`src/rtl/cordic_multimode.sv`:
```
// rtl/cordic_multimode.sv - iterative rotation/vectoring CORDIC with quadrant pre-rotation
// One micro-rotation per clock; ready/valid in and out with output backpressure.
module cordic_multimode #(
    parameter int N_FRAC     = 7,
    parameter int ITERATIONS = 6,
    parameter int GUARD      = 2
) (
    input  logic                clk_i,
    input  logic                rst_i,
    input  logic                in_valid_i,
    output logic                in_ready_o,
    input  logic                mode_i,
    input  logic [N_FRAC:0]     x_i,
    input  logic [N_FRAC:0]     y_i,
    input  logic [N_FRAC:0]     z_i,
    output logic                out_valid_o,
    input  logic                out_ready_i,
    output logic [N_FRAC:0]     x_o,
    output logic [N_FRAC:0]     y_o,
    output logic [N_FRAC:0]     z_o,
    output logic                busy_o
);
    localparam int W  = N_FRAC + 1;
    localparam int WX = W + GUARD;
    localparam logic [3:0] LAST = 4'(ITERATIONS - 1);
    localparam logic signed [WX-1:0] SAT_HI = WX'((1 << N_FRAC) - 1);
    localparam logic signed [WX-1:0] SAT_LO = WX'(-(1 << N_FRAC));

    typedef enum logic [1:0] {S_IDLE, S_PRE, S_CALC, S_DONE} state_t;

    state_t                 state_q, state_d;
    logic signed [WX-1:0]   x_q, x_d, y_q, y_d;
    logic signed [W-1:0]    z_q, z_d;
    logic                   mode_q, mode_d;
    logic [3:0]             cnt_q, cnt_d;
    logic [W-1:0]           xo_q, xo_d, yo_q, yo_d, zo_q, zo_d;

    logic signed [WX-1:0]   x_ext, y_ext, x_sh, y_sh, x_it, y_it;
    logic signed [W-1:0]    z_it, atan_i;
    logic                   pre_flip, d_pos;

    // Arctangent table at 2^15 scale, rescaled to the angle LSB by truncation.
    function automatic logic [W-1:0] atan_at(input logic [3:0] i);
        logic [15:0] t;
        t = 16'd0;
        case (i)
            4'd0:  t = 16'd8192;
            4'd1:  t = 16'd4836;
            4'd2:  t = 16'd2555;
            4'd3:  t = 16'd1297;
            4'd4:  t = 16'd651;
            4'd5:  t = 16'd326;
            4'd6:  t = 16'd163;
            4'd7:  t = 16'd81;
            4'd8:  t = 16'd41;
            4'd9:  t = 16'd20;
            4'd10: t = 16'd10;
            4'd11: t = 16'd5;
            4'd12: t = 16'd3;
            4'd13: t = 16'd1;
            4'd14: t = 16'd1;
            default: t = 16'd0;
        endcase
        return W'(t >> (15 - N_FRAC));
    endfunction

    function automatic logic [W-1:0] sat(input logic signed [WX-1:0] v);
        if (v > SAT_HI)
            return SAT_HI[W-1:0];
        else if (v < SAT_LO)
            return SAT_LO[W-1:0];
        else
            return v[W-1:0];
    endfunction

    assign x_ext  = {{GUARD{x_i[W-1]}}, x_i};
    assign y_ext  = {{GUARD{y_i[W-1]}}, y_i};
    // Rotation: angle outside [-pi/2, pi/2) when the top two bits differ.
    assign pre_flip = mode_q ? x_q[WX-1] : (z_q[W-1] ^ z_q[W-2]);
    assign d_pos  = mode_q ? y_q[WX-1] : ~z_q[W-1];
    assign x_sh   = x_q >>> cnt_q;
    assign y_sh   = y_q >>> cnt_q;
    assign atan_i = atan_at(cnt_q);
    assign x_it   = d_pos ? (x_q - y_sh) : (x_q + y_sh);
    assign y_it   = d_pos ? (y_q + x_sh) : (y_q - x_sh);
    assign z_it   = d_pos ? (z_q - atan_i) : (z_q + atan_i);

    always_comb begin
        state_d = state_q;
        x_d     = x_q;
        y_d     = y_q;
        z_d     = z_q;
        mode_d  = mode_q;
        cnt_d   = cnt_q;
        xo_d    = xo_q;
        yo_d    = yo_q;
        zo_d    = zo_q;
        case (state_q)
            S_IDLE: begin
                if (in_valid_i) begin
                    x_d     = x_ext;
                    y_d     = y_ext;
                    z_d     = z_i;
                    mode_d  = mode_i;
                    state_d = S_PRE;
                end
            end
            S_PRE: begin
                cnt_d = 4'd0;
                if (pre_flip) begin
                    x_d = -x_q;
                    y_d = -y_q;
                    z_d = {~z_q[W-1], z_q[W-2:0]};
                end
                state_d = S_CALC;
            end
            S_CALC: begin
                x_d = x_it;
                y_d = y_it;
                z_d = z_it;
                if (cnt_q == LAST) begin
                    xo_d    = sat(x_it);
                    yo_d    = sat(y_it);
                    zo_d    = z_it;
                    state_d = S_DONE;
                end else begin
                    cnt_d = cnt_q + 4'd1;
                end
            end
            S_DONE: begin
                if (out_ready_i)
                    state_d = S_IDLE;
            end
            default: state_d = S_IDLE;
        endcase
    end

    always_ff @(posedge clk_i or posedge rst_i) begin
        if (rst_i) begin
            state_q <= S_IDLE;
            x_q     <= '0;
            y_q     <= '0;
            z_q     <= '0;
            mode_q  <= 1'b0;
            cnt_q   <= 4'd0;
            xo_q    <= '0;
            yo_q    <= '0;
            zo_q    <= '0;
        end else begin
            state_q <= state_d;
            x_q     <= x_d;
            y_q     <= y_d;
            z_q     <= z_d;
            mode_q  <= mode_d;
            cnt_q   <= cnt_d;
            xo_q    <= xo_d;
            yo_q    <= yo_d;
            zo_q    <= zo_d;
        end
    end

    assign in_ready_o  = (state_q == S_IDLE);
    assign out_valid_o = (state_q == S_DONE);
    assign busy_o      = (state_q != S_IDLE);
    assign x_o         = xo_q;
    assign y_o         = yo_q;
    assign z_o         = zo_q;
endmodule

```
`config.mk`:
```
export PLATFORM = asap7
export DESIGN_NAME = cordic_multimode
export DESIGN_NICKNAME = d
export VERILOG_FILES = /design/src/rtl/cordic_multimode.sv
export SDC_FILE = /design/constraint.sdc
export NUM_CORES = 1
export LEC_CHECK = 0
export BUFFER_PORTS_ARGS = -buffer_cell BUFx2_ASAP7_75t_R
export CORE_AREA = 0.5 0.5 18 18.2
export CORNER = WC
export CTS_CLUSTER_SIZE = 14
export DETAILED_ROUTE_END_ITERATION = 6
export DIE_AREA = 0 0 18.5 18.7
export HOLD_SLACK_MARGIN = 10.0
export PLACE_DENSITY = 0.5
export SKIP_LAST_GASP = 1
export SLEW_MARGIN = 0
export SYNTH_ARGS = -nofsm -noshare
export SYNTH_HDL_FRONTEND = slang
export SYNTH_SLANG_ARGS = --single-unit
```
`constraint.sdc`:
```
# times in ps, capacitances in fF
create_clock -name clk_i -period 2130 [get_ports clk_i]
set_input_delay 532.5 -clock clk_i [delete_from_list [all_inputs] [get_ports clk_i]]
set_output_delay 532.5 -clock clk_i [all_outputs]
set_load 10 [all_outputs]
```
==> flow_summary_export.csv, run 1 <==
group,metric,value,unit
clock_tree,cts_setup_buffers,0,
synth,synth_xor_xnor_area_share,7.81,%
timing,tightest_slew,235,ps
final_layout,fin_nets,961,
clock_tree,root_buffer,"BUFx4",
routing,first_pass_iters,4,
worst_setup_path,slowest_delay,168,ps
final_layout,stdcell_count,1054,
die,core,306,sq um
routing,wl_m4,208,um
global_routing,grt_util_all_layers,9.84,%
global_routing,overflow,0,
clock_tree,clkTransAtPathRegs,31,ps
synth,synth-main-ff-cell,"DFFASRHQNx1",
clock_tree,clock-sinks,59,
placement,pre_cts_slack,817,ps
final_layout,final_common_cell,"AO21x1",
die,ios,56,
timing,fmax,0.756,GHz
timing,grt_setup_unrepaired,"false",
worst_setup_path,r2r_setup_slack,807,ps
worst_setup_path,r2r-start,"cnt_q[1]$_DFFE_PP0P_",
worst_setup_path,worstRegToRegCells,19,
synth,ys_top_cells_by_area,"DFFASRHQNx1, AO21x1, XNOR2x2",
synth,async_flop_share,100,%
synth,yosys_warnings,1,
flow_run,maxCapViolations,0,
worst_setup_path,cp_num_cells,19,
clock_tree,cts_buffers,9,
routing,post_drt_via_cell_ratio,8.02,
final_layout,area_delta_synth_final,7.62,%
timing,setup_ws,807,ps
placement,gp_congestion,0.590,
synth,synth_comb_area_leader,"compound AO/OA/AOI/OAI gates",
worst_setup_path,crit_required,2190,ps
status,outcome,"completed",
die,initial_utilization,34.3,%
clock_tree,clock_latency,93,ps
clock_tree,cts_buffer_depth,2,
final_layout,diodes,0,
final_layout,final_cell_mix,"AO21x1, INVx1, BUFx2, DFFASRHQNx1, TIEHIx1",
worst_setup_path,arrival,1383,ps
global_routing,grt_pass1_vias,7330,
worst_setup_path,crit_start,"cnt_q[1]$_DFFE_PP0P_",
timing,tns,0,ps
worst_setup_path,worst_setup_path_end_kind,"flop",
die,dieArea,346,sq um
worst_setup_path,r2r_end,"x_o[1]$_DFFE_PP0P_",
routing,vias,8452,
worst_setup_path,cp_slowest_cell,"DFFASRHQNx1",
worst_setup_path,worstSetupPathType,"flop to flop",
global_routing,grt_pass1_wl,4.19,mm
routing,dr_wl_m3,1.32,mm
clock_tree,hold_buffers,0,
synth,postSynthAreaPerCell,0.124,sq um
worst_setup_path,critical_path.top_delay_family,"simple AND/OR/NAND/NOR gates",
routing,drt_iter0_markers,227,
routing,totalWireLength,2.81,mm
timing,maxSlewViolCount,0,
timing,final.min_clock_period,1323,ps
synth,synth_cell_types,44,
synth,yosysTopAreaCell,"DFFASRHQNx1",
final_layout,n_fill_cell,1584,
timing,setup_viol,0,
worst_setup_path,path_buf_inv,2,
synth,synth_compound_area_share,36.2,%
placement,dpl.hpwl,2.16,mm
clock_tree,post_cts_resized,0,
synth,synth_seq_cells,59,
routing,ant_nets,0,
final_layout,drive_gt1_share,35.8,%
worst_setup_path,path_cells,"BUFx2 -> AND3x1 -> AO32x1 -> OR3x1 -> AND2x2 -> XNOR2x2 -> FAx1 -> FAx1 -> FAx1 -> INVx1 -> AOI211x1 -> OA31x2 -> OR5x1 -> MAJx2 -> OA21x2 -> OA31x2 -> XOR2x2 -> OA211x2 -> AOI211x1",
clock_tree,cts_tree,"done",
synth,yosys.area_share.simple,22.9,%
routing,wl_per_cell,2.67,um
timing,whs,105,ps
placement,dp.cells,1039,
clock_tree,cts_max_level,3,
synth,synth-adder-area-share,3.71,%
worst_setup_path,start_kind,"flop",
timing,relSlewSlack,26.7,%
routing,wl_m2,1.25,mm
synth,synth_top_area_share,21.3,%
timing,min_period_over_period,62.1,%
die,die_y,18.7,um
placement,io_buffers,55,
worst_setup_path,critPathMaxFanout,25,
timing,skew,6.39,ps
global_routing,grt_max_degree,49,
routing,route.detailed.drc,0,
synth,seq_area_frac_synth,21.3,%
die,die_w,18.5,um
min_path,hold_path.class,"flop to flop",
worst_setup_path,endpoint,"x_o[1]$_DFFE_PP0P_",
die,rows,65,
synth,synth_area,105,sq um
timing,finalHoldViolCount,0,
synth,syn-instance-count,846,
worst_setup_path,cp_common_cell,"FAx1",
## Yosys cell counts, types with 2 or more instances
| cell type | instances |
|---|---|
| MAJx2 | 11 |
| XOR2x2 | 13 |
| XNOR2x2 | 37 |
| AO22x1 | 17 |
| OA21x2 | 52 |
| NAND2x1 | 57 |
| AND4x1 | 16 |
| NOR2x1 | 32 |
| FAx1 | 12 |
| DFFASRHQNx1 | 59 |
| AOI21x1 | 12 |
| AND3x1 | 43 |
| AO21x1 | 90 |
| OA211x2 | 37 |
| AND2x2 | 53 |
| AO31x2 | 4 |
| NOR3x1 | 6 |
| AOI22x1 | 3 |
| OR2x2 | 16 |
| BUFx2 | 49 |
| AO221x1 | 33 |
| OR3x1 | 14 |
| AOI211x1 | 11 |
| AND2x4 | 2 |
| AO211x2 | 9 |
| BUFx6f | 5 |
| INVx1 | 79 |
| OR4x1 | 13 |
| BUFx3 | 7 |
| OA31x2 | 8 |
| AO32x1 | 10 |
| OAI21x1 | 17 |
| AOI221x1 | 6 |
| OR5x1 | 3 |
## worst register-to-register path, stage delays in order, from the launching register on
cell and delay, ps:
DFFASRHQNx1 168, BUFx2 128, AND3x1 111, AO32x1 64
OR3x1 90, AND2x2 63, XNOR2x2 39, FAx1 36
FAx1 62, FAx1 79, INVx1 33, AOI211x1 20
OA31x2 55, OR5x1 68, MAJx2 51, OA21x2 40
OA31x2 37, XOR2x2 55, OA211x2 66, AOI211x1 26
## sequential cells by signal (all words and copies together) (netlist names)
signal and count:
y_q 10, x_o 8, x_q 10, y_o 8, state_q 2, cnt_q 4
mode_q 1, z_q 8, z_o 8
## routing by layer
layer | track usage (%) | share of wire, % | vias up
M1 | - | - | 3110
M2 | 25.4 | 44 | 4853
M3 | 18.9 | 47 | 433
M4 | 2.04 | 7.4 | 56
M5 | 1.50 | 1.4 | 0
M6 | 0 | 0 | 0
M7 | 0 | 0 | -
## layout make-up
class / instances / area (sq um) / share of cell area, %
well taps: 130 / 3.79 / 3.36
tie cells: 59 / 2.58 / 2.29
inverters: 80 / 3.54 / 3.14
multi-input cells: 645 / 74.1 / 65.6
repair buffers: 66 / 4.83 / 4.28
clock buffers: 12 / 1.47 / 1.30
clock inverters: 3 / 0.248 / 0.220
flip-flops and latches: 59 / 22.4 / 19.8
## per-stage QoR
step                      area (sq um)  util, %
after floorplan                    107        -
after global placement             111     36.3
after detailed placement           111     36.3
after CTS                          113     36.9
after global routing               113     36.9
final                              113     36.9
## how the worst min path moves through the flow
stage,from,end,slack (ps),cells after the start
floorplan,x_o[2]$_DFFE_PP0P_,x_o[2]$_DFFE_PP0P_,108,2
global placement,z_o[3]$_DFFE_PP0P_,z_o[3]$_DFFE_PP0P_,105,2
detailed placement,z_o[4]$_DFFE_PP0P_,z_o[4]$_DFFE_PP0P_,106,2
CTS,z_o[2]$_DFFE_PP0P_,z_o[2]$_DFFE_PP0P_,106,2
global route,z_o[2]$_DFFE_PP0P_,z_o[2]$_DFFE_PP0P_,107,2
finish,z_o[3]$_DFFE_PP0P_,z_o[3]$_DFFE_PP0P_,105,2
## cell families (layout without fill, tap and decap cells)
logic type               after synthesis  after routing
AO/OA/AOI/OAI                        312            312
adder cells (fa/ha/maj)               23             23
other                                  1             59
AND/OR/NAND/NOR                      259            259
buffers and inverters                141            161
XOR/XNOR                              51             51
flip-flops                            59             59
Power of run 1 is not shown: default switching activity piles up to over one toggle a cycle in this logic, so the estimate is an artifact.
==> inputs of run 2 (changes only) <==
==> constraint.sdc (replaced) <==
# times in ps, capacitances in fF
create_clock -name clk_i -period 1310 [get_ports clk_i]
set_input_delay 327.5 -clock clk_i [delete_from_list [all_inputs] [get_ports clk_i]]
set_output_delay 327.5 -clock clk_i [all_outputs]
set_load 10 [all_outputs]
==> run 2 against run 1 <==
Register-to-register slack worse by 670 ps. Critical endpoint is now x_o[3]$_DFFE_PP0P_. Via count down 0.15%. Sequential cell count unchanged. Cell area rose by 0.62%. Global-route usage is 0.21 points higher. Die area did not move. First-iteration DRC count grew 0.44%. Critical path depth unchanged. Highest routed layer unchanged. Non-clock buffer count grew 8. Setup slack worse by 670 ps. Sequential share of layout area shrank 0.12 points. Fmax grew 13%.
==> flow_summary_export.csv, run 2 (same netlist as run 1, synthesis figures left out) <==
group,metric,value,unit
status,outcome,"completed",
placement,gp_congestion,0.581,
worst_setup_path,arrival,1232,ps
timing,relSlewSlack,24.1,%
routing,drt_iter0_markers,228,
timing,maxSlewViolCount,0,
timing,skew,7.21,ps
worst_setup_path,path_buf_inv,3,
clock_tree,clock-sinks,59,
global_routing,grt_pass1_wl,4.26,mm
worst_setup_path,slowest_delay,159,ps
clock_tree,cts_max_level,3,
final_layout,drive_gt1_share,36.4,%
worst_setup_path,start_kind,"flop",
timing,tightest_slew,243,ps
worst_setup_path,cp_common_cell,"FAx1",
die,die_y,18.7,um
die,dieArea,346,sq um
final_layout,diodes,0,
timing,finalHoldViolCount,0,
routing,totalWireLength,2.85,mm
clock_tree,clkTransAtPathRegs,34,ps
worst_setup_path,crit_required,1370,ps
worst_setup_path,path_cells,"INVx1 -> AND3x1 -> AO32x1 -> OR3x1 -> BUFx2 -> NAND2x1 -> FAx1 -> FAx1 -> FAx1 -> INVx1 -> AOI211x1 -> OA31x2 -> OR5x1 -> MAJx2 -> OA21x2 -> OA31x2 -> XOR2x2 -> OA211x2 -> AOI211x1",
clock_tree,cts_buffer_depth,2,
final_layout,final_cell_mix,"AO21x1, INVx1, BUFx2, DFFASRHQNx1, TIEHIx1",
final_layout,reg_top3,"x_q: 10 flops, y_q: 10 flops",
clock_tree,root_buffer,"BUFx4",
global_routing,grt_util_all_layers,10.1,%
placement,dpl.hpwl,2.20,mm
global_routing,overflow,0,
placement,io_buffers,55,
die,rows,65,
die,initial_utilization,34.3,%
timing,setup_viol,0,
worst_setup_path,critPathMaxFanout,14,
final_layout,final_common_cell,"AO21x1",
timing,tns,0,ps
clock_tree,cts_tree,"done",
worst_setup_path,cp_slowest_cell,"DFFASRHQNx1",
timing,fmax,0.854,GHz
routing,route.detailed.drc,0,
flow_run,maxCapViolations,0,
timing,whs,105,ps
final_layout,area_delta_synth_final,8.28,%
global_routing,grt_pass1_vias,7376,
routing,vias,8439,
routing,post_drt_via_cell_ratio,7.95,
routing,ant_nets,0,
worst_setup_path,worst_setup_path_end_kind,"flop",
routing,first_pass_iters,4,
clock_tree,cts_buffers,9,
timing,grt_setup_unrepaired,"false",
clock_tree,cts_setup_buffers,0,
clock_tree,clock_latency,93,ps
die,ios,56,
die,die_w,18.5,um
clock_tree,hold_buffers,0,
routing,wl_per_cell,2.69,um
timing,min_period_over_period,89.4,%
timing,final.min_clock_period,1171,ps
min_path,hold_path.class,"flop to flop",
clock_tree,post_cts_resized,0,
worst_setup_path,critical_path.top_delay_family,"compound AO/OA/AOI/OAI gates",
final_layout,fin_nets,969,
die,core,306,sq um
worst_setup_path,worstSetupPathType,"flop to flop",
global_routing,grt_max_degree,41,
[run 2: changes by cell type in the layout (fill, tap and decap cells not counted)]
cell,change
BUFx2,+8
BUFx10,+2
BUFx8,-2
BUFx5,+1
INVx3,-2
INVx4,+1
[run 2: metrics by stage]
stage	area, sq um	utilization, %	worst slack, ps	cells
after global placement	112	36.5	158	1047
final	114	37.1	139	1062
after global routing	114	37.1	105	1062
after CTS	114	37.1	145	1062
after floorplan	107	-	219	904
after detailed placement	112	36.5	149	1047
[run 2: layout make-up]
class	count	area [sq um]
Fill cell	1566	193
Multi-Input combinational cell	645	74.1
Sequential cell	59	22.4
Timing Repair Buffer	74	5.45
Tap cell	130	3.79
Inverter	80	3.54
Tie cell	59	2.58
Clock buffer	13	1.60
Clock inverter	2	0.190
[run 2: path summary, 6_finish.rpt]
kind / start / to / slack [ps] / cells past startpoint
hold / removal: z_o[1]$_DFFE_PP0P_ / z_o[1]$_DFFE_PP0P_ / 105 / 2
max in group asynchronous: rst_i / x_q[5]$_DFFE_PP0P_ / 853 / 3
hold reg to reg: z_o[1]$_DFFE_PP0P_ / z_o[1]$_DFFE_PP0P_ / 105 / 2
setup / recovery: cnt_q[2]$_DFFE_PP0P_ / x_o[3]$_DFFE_PP0P_ / 139 / 19
setup reg to reg: cnt_q[2]$_DFFE_PP0P_ / x_o[3]$_DFFE_PP0P_ / 139 / 19
min in group asynchronous: rst_i / y_o[7]$_DFFE_PP0P_ / 263 / 2
[run 2: worst reg2reg max path, stage delays in order, from the launching register on]
cell	delay [ps]
DFFASRHQNx1	159
INVx1	88
AND3x1	55
AO32x1	61
OR3x1	53
BUFx2	53
NAND2x1	33
FAx1	42
FAx1	62
FAx1	79
INVx1	33
AOI211x1	20
OA31x2	56
OR5x1	68
MAJx2	51
OA21x2	40
OA31x2	37
XOR2x2	57
OA211x2	69
AOI211x1	25
[run 2: layer usage]
layer	share of wire (%)	wire length, um	vias up	GRT usage (%)
M1	-	-	3128	-
M2	43	1220	4840	25.1
M3	47	1350	414	19.7
M4	8.5	241	57	2.57
M5	1.4	39	0	1.32
M6	0	0	0	0
M7	0	0	-	0
Power of run 2 is left out for the same reason.
==> inputs of run 3 (changes only) <==
--- a/config.mk
+++ b/config.mk
@@ -6,13 +6,13 @@
 export NUM_CORES = 1
 export LEC_CHECK = 0
 export BUFFER_PORTS_ARGS = -buffer_cell BUFx2_ASAP7_75t_R
-export CORE_AREA = 0.5 0.5 18 18.2
+export CORE_AREA = 0.5 0.5 15.9 16.1
 export CORNER = WC
 export CTS_CLUSTER_SIZE = 14
 export DETAILED_ROUTE_END_ITERATION = 6
-export DIE_AREA = 0 0 18.5 18.7
+export DIE_AREA = 0 0 16.4 16.6
 export HOLD_SLACK_MARGIN = 10.0
-export PLACE_DENSITY = 0.5
+export PLACE_DENSITY = 0.61
 export SKIP_LAST_GASP = 1
 export SLEW_MARGIN = 0
 export SYNTH_ARGS = -nofsm -noshare
==> run 3 against run 2 <==
Hold slack better by 1.2 ps. Final cell count is 1.6% lower. Critical path depth stayed put. First-iteration DRC count is 9.2% higher. Count of clock-buffer cells in the layout stayed put. Core utilization is 11 points higher. Register-to-register slack hardly changed. Sequential share of layout area is 0.11 points higher.
==> flow_summary_export.csv, run 3 (same netlist as run 1, synthesis figures left out) <==
group,metric,value,unit
die,ios,56,
placement,io_buffers,55,
final_layout,drive_gt1_share,36.3,%
die,dieArea,272,sq um
routing,wl_m4,251,um
timing,final.min_clock_period,1171,ps
placement,gp_congestion,0.597,
global_routing,grt_pass1_vias,7328,
placement,placed_cell_area,111,sq um
timing,skew,6.66,ps
min_path,hold_path.class,"flop to flop",
timing,finalHoldViolCount,0,
clock_tree,root_buffer,"BUFx4",
routing,vias,8473,
worst_setup_path,start_kind,"flop",
status,outcome,"completed",
timing,tns,0,ps
timing,min_period_over_period,89.4,%
final_layout,reg_top3,"x_q: 10 flops, y_q: 10 flops",
routing,drt_iter0_markers,249,
timing,maxSlewViolCount,0,
routing,route.detailed.drc,0,
routing,first_pass_iters,5,
die,initial_utilization,44.4,%
flow_run,maxCapViolations,0,
clock_tree,cts_buffer_depth,2,
final_layout,n_fill_cell,1268,
clock_tree,cts_tree,"done",
timing,relSlewSlack,30.3,%
clock_tree,clock-sinks,59,
routing,post_drt_via_cell_ratio,8.11,
worst_setup_path,worst_setup_path_end_kind,"flop",
clock_tree,cts_setup_buffers,0,
routing,wl_per_cell,2.52,um
worst_setup_path,crit_required,1393,ps
worst_setup_path,critPathMaxFanout,14,
final_layout,diodes,0,
final_layout,final_cell_mix,"AO21x1, INVx1, BUFx2, DFFASRHQNx1, TIEHIx1",
worst_setup_path,cp_slowest_cell,"DFFASRHQNx1",
routing,dr_wl_m3,1.33,mm
global_routing,grt_util_all_layers,11.7,%
final_layout,area_delta_synth_final,7.69,%
timing,fmax,0.854,GHz
die,rows,57,
clock_tree,post_cts_resized,0,
die,die_w,16.4,um
global_routing,grt_max_degree,49,
global_routing,overflow,0,
timing,grt_setup_unrepaired,"false",
die,core,236,sq um
worst_setup_path,slowest_delay,158,ps
placement,dpl.hpwl,2.04,mm
routing,ant_nets,0,
final_layout,final_common_cell,"AO21x1",
worst_setup_path,worstSetupPathType,"flop to flop",
die,die_y,16.6,um
final_layout,fin_nets,967,
routing,wl_m2,1.02,mm
final_layout,finalInstanceArea,113,sq um
timing,setup_viol,0,
timing,tightest_slew,223,ps
clock_tree,clock_latency,91,ps
routing,totalWireLength,2.63,mm
worst_setup_path,cp_common_cell,"FAx1",
clock_tree,clkTransAtPathRegs,33,ps
worst_setup_path,critical_path.top_delay_family,"compound AO/OA/AOI/OAI gates",
clock_tree,cts_buffers,9,
global_routing,grt_pass1_wl,4.02,mm
worst_setup_path,path_cells,"INVx1 -> AND3x1 -> AO32x1 -> OR3x1 -> BUFx2 -> NAND2x1 -> FAx1 -> FAx1 -> FAx1 -> INVx1 -> AOI211x1 -> OA31x2 -> OR5x1 -> MAJx2 -> OA21x2 -> OA31x2 -> XOR2x2 -> AOI211x1 -> AO221x1",
worst_setup_path,path_buf_inv,3,
worst_setup_path,arrival,1254,ps
clock_tree,hold_buffers,0,
clock_tree,cts_max_level,3,
run 3: metrics by stage:
step | hold WS, ps | utilization, % | instances | setup slack (ps)
5_1_grt | 110 | 47.9 | 1045 | 104
3_3_place_gp | 105 | 47.1 | 1029 | 165
2_1_floorplan | 108 | - | 904 | 219
3_5_place_dp | 106 | 47.1 | 1029 | 153
4_1_cts | 106 | 47.9 | 1045 | 148
6_report | 106 | 47.9 | 1045 | 139
run 3: final timing paths:
path                            slack [ps]  depth (start not counted)                 end                 start
worst max-delay path                   139                         19  x_o[6]$_DFFE_PP0P_  cnt_q[2]$_DFFE_PP0P_
worst min-delay path                   106                          2  z_o[3]$_DFFE_PP0P_    z_o[3]$_DFFE_PP0P_
worst max register to register         139                         19  x_o[6]$_DFFE_PP0P_  cnt_q[2]$_DFFE_PP0P_
worst min register to register         106                          2  z_o[3]$_DFFE_PP0P_    z_o[3]$_DFFE_PP0P_
max in group asynchronous              862                          3  x_q[4]$_DFFE_PP0P_                 rst_i
min in group asynchronous              261                          2  y_o[2]$_DFFE_PP0P_                 rst_i
run 3: worst reg2reg max path, delay by kind of cell, from the launching register on:
kind,cells,stage delay [ps]
AO/OA/AOI/OAI,7,321
XOR/XNOR,1,67
adder cells (fa/ha/maj),4,233
buffers and inverters,3,175
flip-flops,1,158
AND/OR/NAND/NOR,4,210
run 3: cell type report:
| cell class | count | area [sq um] | share of cell area, % |
|---|---|---|---|
| Inverter | 80 | 3.54 | 3.14 |
| Tie cell | 59 | 2.58 | 2.28 |
| Timing Repair Buffer | 72 | 5.31 | 4.70 |
| Multi-Input combinational cell | 645 | 74.1 | 65.6 |
| Tap cell | 114 | 3.32 | 2.94 |
| Sequential cell | 59 | 22.4 | 19.8 |
| Clock buffer | 13 | 1.55 | 1.37 |
| Clock inverter | 3 | 0.233 | 0.207 |
run 3: routing by layer:
layer  vias to the layer above  share of wire (%)  track usage, %
M1                        3125                  -               -
M2                        4753                 39            29.0
M3                         530                 51            23.7
M4                          65                9.5            2.62
M5                           0                1.3            1.28
M6                           0                  0               0
M7                           -                  0               0
Power of run 3 is left out for the same reason.
